**config.mk**
```make
export PLATFORM = ihp-sg13g2
export DESIGN_NAME = alu_arbiter
export DESIGN_NICKNAME = d
export VERILOG_FILES = /design/src/rtl/alu_arbiter.sv
export SDC_FILE = /design/constraint.sdc
export NUM_CORES = 1
export LEC_CHECK = 0
export ABC_AREA = 1
export ABC_CLOCK_PERIOD_IN_PS = 900
export BUFFER_PORTS_ARGS = -buffer_cell sg13g2_buf_2
export CAP_MARGIN = 10
export CORE_MARGIN = 35
export CORE_UTILIZATION = 45
export CTS_CLUSTER_DIAMETER = 50
export CTS_CLUSTER_SIZE = 8
export DETAILED_ROUTE_END_ITERATION = 7
export GPL_TIMING_DRIVEN = 0
export MAX_ROUTING_LAYER = Metal4
export PLACE_DENSITY = 0.75
export SYNTH_ARGS = -nofsm -noshare
export SYNTH_HDL_FRONTEND = slang
export SYNTH_SLANG_ARGS = --single-unit
```
**constraint.sdc**
```tcl
create_clock -name clk -period 0.9 [get_ports clk]
set_input_delay 0.045 -clock clk [delete_from_list [all_inputs] [get_ports clk]]
set_output_delay 0.045 -clock clk [all_outputs]
set_load 0.05 [all_outputs]
```
**src/rtl/alu_arbiter.sv**
```systemverilog
// ============================================================================
// Module   : alu_arbiter
// Purpose  : Round-robin arbiter sharing one combinational ALU between two
//            requesters. Each operation runs IDLE -> EXEC -> RESP.
// Revision : 1.0  initial release
// ============================================================================
`default_nettype none

module alu_arbiter #(
    parameter int DW  = 8,
    parameter int OPW = 4,
    parameter int CCW = 2
) (
    input  logic           clk,
    input  logic           rst,

    input  logic           req0_valid,
    output logic           req0_ready,
    input  logic [DW-1:0]  req0_a,
    input  logic [DW-1:0]  req0_b,
    input  logic [OPW-1:0] req0_op,

    input  logic           req1_valid,
    output logic           req1_ready,
    input  logic [DW-1:0]  req1_a,
    input  logic [DW-1:0]  req1_b,
    input  logic [OPW-1:0] req1_op,

    output logic [DW-1:0]  alu_a,
    output logic [DW-1:0]  alu_b,
    output logic [OPW-1:0] alu_op,
    input  logic [DW-1:0]  alu_e,
    input  logic [CCW-1:0] alu_cc,

    output logic           rsp_valid,
    output logic           rsp_id,
    output logic [DW-1:0]  rsp_e,
    output logic [CCW-1:0] rsp_cc,
    input  logic           rsp_ready,

    output logic [7:0]     done_cnt
);

    localparam logic [1:0] S_IDLE = 2'd0;
    localparam logic [1:0] S_EXEC = 2'd1;
    localparam logic [1:0] S_RESP = 2'd2;

    logic [1:0]     r_state;
    logic           r_rr_ptr;
    logic [DW-1:0]  r_alu_a;
    logic [DW-1:0]  r_alu_b;
    logic [OPW-1:0] r_alu_op;
    logic           r_rsp_id;
    logic [DW-1:0]  r_rsp_e;
    logic [CCW-1:0] r_rsp_cc;
    logic [7:0]     r_done_cnt;

    logic           w_in_idle;
    logic           w_gnt_id;
    logic           w_ready0;
    logic           w_ready1;
    logic           w_accept;

    assign w_in_idle = (r_state == S_IDLE);

    // Contention resolves to the round-robin pointer; otherwise the lone requester wins.
    assign w_gnt_id  = (req0_valid && req1_valid) ? r_rr_ptr : req1_valid;

    assign w_ready0  = !rst && w_in_idle && req0_valid && !w_gnt_id;
    assign w_ready1  = !rst && w_in_idle && req1_valid &&  w_gnt_id;
    assign w_accept  = w_ready0 || w_ready1;

    always_ff @(posedge clk) begin
        if (rst) begin
            r_state    <= S_IDLE;
            r_rr_ptr   <= 1'b0;
            r_alu_a    <= '0;
            r_alu_b    <= '0;
            r_alu_op   <= '0;
            r_rsp_id   <= 1'b0;
            r_rsp_e    <= '0;
            r_rsp_cc   <= '0;
            r_done_cnt <= 8'd0;
        end else begin
            case (r_state)
                S_IDLE: begin
                    if (w_accept) begin
                        r_alu_a  <= w_gnt_id ? req1_a  : req0_a;
                        r_alu_b  <= w_gnt_id ? req1_b  : req0_b;
                        r_alu_op <= w_gnt_id ? req1_op : req0_op;
                        r_rsp_id <= w_gnt_id;
                        r_state  <= S_EXEC;
                    end
                end
                S_EXEC: begin
                    r_rsp_e  <= alu_e;
                    r_rsp_cc <= alu_cc;
                    r_state  <= S_RESP;
                end
                S_RESP: begin
                    if (rsp_ready) begin
                        r_done_cnt <= r_done_cnt + 8'd1;
                        r_rr_ptr   <= ~r_rsp_id;
                        r_state    <= S_IDLE;
                    end
                end
                default: begin
                    r_state <= S_IDLE;
                end
            endcase
        end
    end

    assign req0_ready = w_ready0;
    assign req1_ready = w_ready1;
    assign alu_a      = r_alu_a;
    assign alu_b      = r_alu_b;
    assign alu_op     = r_alu_op;
    assign rsp_valid  = (r_state == S_RESP);
    assign rsp_id     = r_rsp_id;
    assign rsp_e      = r_rsp_e;
    assign rsp_cc     = r_rsp_cc;
    assign done_cnt   = r_done_cnt;

endmodule

`default_nettype wire

```
Yosys cells after proc, flatten, opt, wreduce, memory -nomap -nowiden
Cells that the tools add are included.
- flip-flop bits (word level): 42
- bits in latches: 0
- memory bits (writable): 0
- ROM bits: 0
- input port bits: 55
- logic and storage cells: 35
- memories: 0
- add/subtract/negate cells: 1
- $mul: 0
- divide/modulo/power cells: 0
- order comparisons: 0
- equal/unequal tests: 4
- shift operators: 0
- muxes and demuxes: 7
- bitwise gates (word level): 1
- reductions and logical operators: 13
- operators with widths (operator ; number):
    two-way mux 8 bit ; 2
    adder 8 x 1 -> 8 bit (second input constant) ; 1
    logical AND 1 bit ; 6
    case mux 2 bit (3 select lines) ; 1
    AND reduction 2 bit ; 3
    two-way mux 2 bit ; 2
    two-way mux 4 bit ; 1
    inequality test 2 x 1 -> 1 bit (second input constant) ; 2
    == test 2 x 1 -> 1 bit (second input constant) ; 1
    == test 2 bit (second input constant) ; 1
    zero test 1 bit ; 2
    zero test 2 bit ; 1
    logical OR 1 bit ; 1
    two-way mux 1 bit ; 1
    inverter 1 bit ; 1

Longest topological paths before layout
Gate-level depths: netlist of the first run.
- depth in word-level cells: 7
- gate-level depth with buffers: 9
- depth with buffers taken out: 9

Worst setup path after synthesis of the first run
Ideal clock, no wire load.
- kind: reg-to-reg
- start point: register r_done_cnt[1] (netlist: done_cnt[1])
- end point: register r_done_cnt[6] (netlist: done_cnt[6])
- library setup time: 122 ps
- arrival time: 927 ps
- required time: 778 ps
- path slack: -149 ps
- stages on the path, launching flop included: 9
- path buffers: 0
- period minus slack after synthesis: 1049 ps
- cells stage by stage: dfrbpq_1 -> nand3_1 -> nor2_1 -> nand2_1 -> inv_1 -> nand2_1 -> nor2b_1 -> nor2_1 -> nor2_1
- word-level cells in the longest chain between the ends: 1
- RTL lines (item ; RTL line ; text):
    start, declared ; 56 ; logic [7:0] r_done_cnt;
    start signal, assigned ; 102 ; r_done_cnt <= r_done_cnt + 8'd1;
    adder 8 x 1 -> 8 bit ; 102 ;
No other way between the ends.
A chain may end at the register's enable or synchronous reset.

Worst setup path after layout of the first run
- start point: register r_state[1]
- end point: register r_alu_a[0] (netlist: alu_a[0])
- word-level cells in the longest chain between the ends: 6
- RTL lines (item ; RTL line ; text):
    start, declared ; 48 ; logic [1:0] r_state;
    start signal, assigned ; 75 ; r_state <= S_IDLE;
    start signal, assigned ; 92 ; r_state <= S_EXEC;
    start signal, assigned ; 98 ; r_state <= S_RESP;
    zero test 2 bit * ; 64, 85 ;
    logical AND 1 bit ; 69, 70 ;
    logical AND 1 bit (on tied branches) (2 in a row) ; 69, 70 ;
    logical OR 1 bit ; 71 ; assign w_accept = w_ready0 || w_ready1;
    AND reduction 2 bit (no source line) * ; -- ;
    end signal, assigned ; 88 ; r_alu_a <= w_gnt_id ? req1_a : req0_a;
    end, declared ; 50 ; logic [DW-1:0] r_alu_a;
Every way passes the cells marked *; elsewhere a longest branch is shown, timed or not.

==> results of run 1 <==
## area by class of cell
type | instances | area (µm²)
tie | 42 | 305
multi-input combinational | 183 | 1660
clock buffer | 9 | 131
fill | 398 | 2260
clock inverter | 6 | 32.7
sequential | 42 | 2060
inverter | 42 | 249
timing repair buffer | 149 | 1640
buffer | 17 | 203
## synthesized netlist by cell type
| cell type | n | area (µm²) |
|---|---|---|
| nor2b_2 | 1 | 12.7 |
| nor3_1 | 5 | 45.4 |
| a21oi_1 | 32 | 290 |
| nand2_1 | 27 | 196 |
| nor2b_1 | 44 | 399 |
| dfrbpq_1 | 42 | 2060 |
| buf_2 | 2 | 18.1 |
| nand3_1 | 24 | 218 |
| o21ai_1 | 12 | 109 |
| tiehi | 1 | 7.26 |
| buf_4 | 3 | 43.5 |
| buf_1 | 12 | 87.1 |
| a21oi_2 | 1 | 14.5 |
| inv_1 | 39 | 212 |
| nor2_1 | 33 | 240 |
| inv_2 | 3 | 21.8 |
| nand4_1 | 3 | 32.7 |
| and2_1 | 1 | 9.07 |
## layer usage
metal,wire [µm],global-route usage (%),up-vias
Metal5,0,-,-
Metal4,120,0,0
Metal3,4770,8.68,18
Metal2,6540,14.7,988
Metal1,-,-,1295
## logic make-up (layout without fill, tap and decap cells)
logic type,count (synthesis),in the layout,synth area share (%)
buf+inv,59,223,9.54
compound gates,45,45,10.3
simple gates,138,138,28.7
flops,42,42,51.3
other cells,1,42,0.181
## flip-flops by register name, summed over array words and instances (netlist names)
name      flops
rsp_id        1
alu_a         8
r_state       2
done_cnt      8
alu_op        4
r_rr_ptr      1
rsp_e         8
alu_b         8
rsp_cc        2
## repair_timing
item,CTS,global route
setup endpoints to repair,33,39
gates resized for setup,39,37
hold endpoints to repair,16,0
setup buffers,12,15
hold buffers,11,0
pin swaps,22,8
## report_power, final
group          internal [mW]  switching, mW
clock                  0.387          0.426
combinational          0.495          0.615
sequential              2.72         0.0493
## worst max-delay path: stages (launching register included)
cell and delay (ns):
dfrbpq_2 0.21, inv_4 0.03, nand4_1 0.04, buf_2 0.10, buf_1 0.08, nor2b_2 0.17, buf_8 0.11, buf_4 0.09
nor2b_1 0.03, nor2_1 0.06
## worst min-delay path by stage
stage,startpoint,endpoint,slack [ns],depth (start not counted)
2_1_floorplan,alu_cc[0],rsp_cc[0],0.14,2
3_3_place_gp,alu_e[2],rsp_e[2],0.21,3
3_5_place_dp,rst,r_state[1],0.21,2
4_1_cts,rst,rsp_cc[0],0.01,4
5_1_grt,rst,rsp_cc[0],0.001,4
6_report,rst,rsp_cc[0],0.02,4
==> impl_metrics.toml, run 1 <==
[run_status]
outcome = "finished, violations left"
failed_checks = "setup timing"

[layout]
n_antenna_cell = 0
drive_above_1_share_pct = 34.3
nets = 541
finalNonFillerCells = 490
final_area_mm2 = 0.00628
mostFrequentLayoutCells = "buf_2 (102), tiehi (42), inv_1 (41)"
fin_util_pct = 73.6
final_common_cell = "buf_2"
areaGrowthSynthToFinish_pct = 56.5

[job]
drv_cap = 0

[critical_path]
startpoint = "r_state[1]"
r2r_slack_ns = -0.16
reg2reg_from = "r_state[1]"
crit_fanout = 3
arrival_ns = 1.16
startpoint_type = "register"
required_ns = 1.01
critPathKind = "reg -> reg"
endpoint_kind = "register"
ff2ff_path_depth = 9
endpoint = "alu_a[0]"
rr_endpoint = "alu_a[0]"

[sta]
setup_viol = 27
post-route-period-util_pct = 117
layout_setup_ws_ns = -0.157
fin_skew_ns = 0.00518
fanout_violations = 0
holdWs_ns = 0.0186
slew_violations = 0
fmax_mhz = 946
relSlewSlack_pct = 92.2
final_hold_viol_count = 0
rsz0062_at_grt = "yes"
worst_slew_pin_slew_ns = 0.195
period_needed_ns = 1.06
finalSetupTns_ns = -3.20

[place]
place_ws_ns = -0.329
io_buffer_count = 95
post-dp-hpwl_um = 9120
placedCellCount = 437
postPlaceCellArea_mm2 = 0.00530
place_congestion = 0.660

[die]
dieArea_mm2 = 0.0270
placementRows = 24
n_tap_cell = 0
start_util_pct = 47.0
ios = 97
die_h_um = 164
core_mm2 = 0.00853
die-width_um = 164

[detailed_routing]
remaining_drc_errors = 0
via_count = 2301
first_pass_iters = 7
wl_um = 11400
wl_per_cell_um = 23.3
ant_nets = 0
drtIter0Drc = 85
via_per_inst = 4.70

[min_path]
hold_class = "in -> reg"

[cts]
clockBufferDepth = 2
cts_buffers = 9
cts_tree = "done"
cts-root-buf = "buf_4"
clk_latency_ns = 0.23
clk_pin_slew_ns = 0.04
h-tree-depth = 3
clock-sinks = 42

[synthesis]
synth_area_mm2 = 0.00401
yosys_warnings = 1
seq_area_frac_synth_pct = 51.3
ys_types = 18
syn_inst = 285
ys_ff_latch = 42
postSynthAreaPerCell_um2 = 14.1

[power]
power_leakage_nw = 189
power_density_mw_per_mm2 = 748
vdd_drop_max_mv = 6.52
power_mw = 4.69

[global_routing]
grtUsageTotal_pct = 7.86
grt_pass1_vias = 2387
grt_pass1_wl_um = 16400
antenna_found_initial = 0
grt_max_degree = 9
grt_overflow_total = 0
(Power assumes the default switching activity.)
==> run 2, diff against run 1 <==
--- a/config.mk
+++ b/config.mk
@@ -17,6 +17,7 @@
 export GPL_TIMING_DRIVEN = 0
 export MAX_ROUTING_LAYER = Metal4
 export PLACE_DENSITY = 0.75
+export RECOVER_POWER = 25
 export SYNTH_ARGS = -nofsm -noshare
 export SYNTH_HDL_FRONTEND = slang
 export SYNTH_SLANG_ARGS = --single-unit
==> run 2 against run 1 <==
Net effect: the run still ends with setup timing unresolved; clock-buffer cell count unchanged; sequential share of layout area increased by 0.10 points; global-route usage is the same; final cell count did not move.
==> impl_metrics.toml, run 2 (synthesis gave the netlist of run 1 again) <==
[critical_path]
reg2reg_from = "r_state[1]"
startpoint = "r_state[1]"
rr_endpoint = "alu_a[0]"
crit_fanout = 3
r2r_slack_ns = -0.16
arrival_ns = 1.16
endpoint = "alu_a[0]"
required_ns = 1.01
ff2ff_path_depth = 9
critPathKind = "reg -> reg"
endpoint_kind = "register"
startpoint_type = "register"

[die]
ios = 97
placementRows = 24
dieArea_mm2 = 0.0270
die-width_um = 164
n_tap_cell = 0
die_h_um = 164
start_util_pct = 47.0
core_mm2 = 0.00853

[detailed_routing]
wl_um = 11400
wl_per_cell_um = 23.3
via_per_inst = 4.70
drtIter0Drc = 81
ant_nets = 0
via_count = 2305
first_pass_iters = 4
remaining_drc_errors = 0

[place]
place_congestion = 0.660
io_buffer_count = 95
post-dp-hpwl_um = 9120
place_ws_ns = -0.329
placedCellCount = 437
postPlaceCellArea_mm2 = 0.00530

[layout]
areaGrowthSynthToFinish_pct = 56.0
fillerInstances = 406
n_antenna_cell = 0
final_common_cell = "buf_2"
drive_above_1_share_pct = 32.0
finalNonFillerCells = 490
fin_util_pct = 73.3
mostFrequentLayoutCells = "buf_2 (91), buf_1 (45), tiehi (42)"
final_area_mm2 = 0.00626
nets = 541

[global_routing]
grt_max_degree = 9
grtUsageTotal_pct = 7.86
grt_pass1_wl_um = 16400
grt_pass1_vias = 2387
grt_overflow_total = 0
antenna_found_initial = 0

[cts]
clock-sinks = 42
clk_latency_ns = 0.23
clk_pin_slew_ns = 0.04
clockBufferDepth = 2
h-tree-depth = 3
cts_buffers = 9
cts_tree = "done"
cts-root-buf = "buf_4"

[sta]
worst_slew_pin_slew_ns = 0.240
fanout_violations = 0
slew_violations = 0
fmax_mhz = 946
layout_setup_ws_ns = -0.157
relSlewSlack_pct = 90.4
finalSetupTns_ns = -3.11
post-route-period-util_pct = 117
setup_viol = 27
holdWs_ns = 0.0184
final_hold_viol_count = 0
fin_skew_ns = 0.00629
rsz0062_at_grt = "yes"
period_needed_ns = 1.06

[run_status]
outcome = "finished, violations left"
failed_checks = "setup timing"

[power]
power_mw = 4.69
power_density_mw_per_mm2 = 748
vdd_drop_max_mv = 6.53
power_leakage_nw = 188

[min_path]
hold_class = "in -> reg"

[job]
drv_cap = 0
## run 2: cell type report
class	count	area (µm²)	share of cell area (%)
tie cells	42	305	4.87
flip-flops and latches	42	2060	33.0
clock inverters	6	32.7	0.522
inverters	42	249	3.97
plain buffers	17	203	3.25
clock buffers	9	131	2.09
repair buffers	149	1620	25.9
multi-input cells	183	1660	26.5
## run 2: timing repair
| action | 4_1_cts | 5_1_grt |
|---|---|---|
| hold buffers | 11 | 0 |
| endpoints found under the setup margin | 33 | 39 |
| pin swaps | 22 | 8 |
| setup buffers | 12 | 15 |
| hold endpoints to repair | 16 | 0 |
| gates resized for setup | 39 | 37 |
## run 2: where the power goes
group	switching (mW)	internal [mW]
Sequential	0.0485	2.72
Clock	0.427	0.387
Combinational	0.615	0.485
## run 2: critical path, stage by stage (launching register included)
cell	delay, ns
dfrbpq_2	0.21
inv_4	0.03
nand4_1	0.04
buf_2	0.10
buf_1	0.09
nor2b_2	0.17
buf_8	0.11
buf_4	0.09
nor2b_1	0.03
nor2_1	0.06
## run 2: per-layer routing
metal | GRT usage [%] | vias to the layer above | wire (µm)
Metal5 | - | - | 0
Metal4 | 0 | 0 | 34
Metal3 | 8.68 | 8 | 4770
Metal2 | 14.7 | 1002 | 6630
Metal1 | - | 1295 | -
## run 2: worst min-delay path by stage
stage	slack (ns)	endpoint	start	depth (start not counted)
2_1_floorplan	0.14	rsp_cc[0]	alu_cc[0]	2
3_3_place_gp	0.21	rsp_e[2]	alu_e[2]	3
3_5_place_dp	0.21	r_state[1]	rst	2
4_1_cts	0.01	rsp_cc[0]	rst	4
5_1_grt	0.001	rsp_cc[0]	rst	4
6_report	0.02	rsp_cc[0]	rst	4
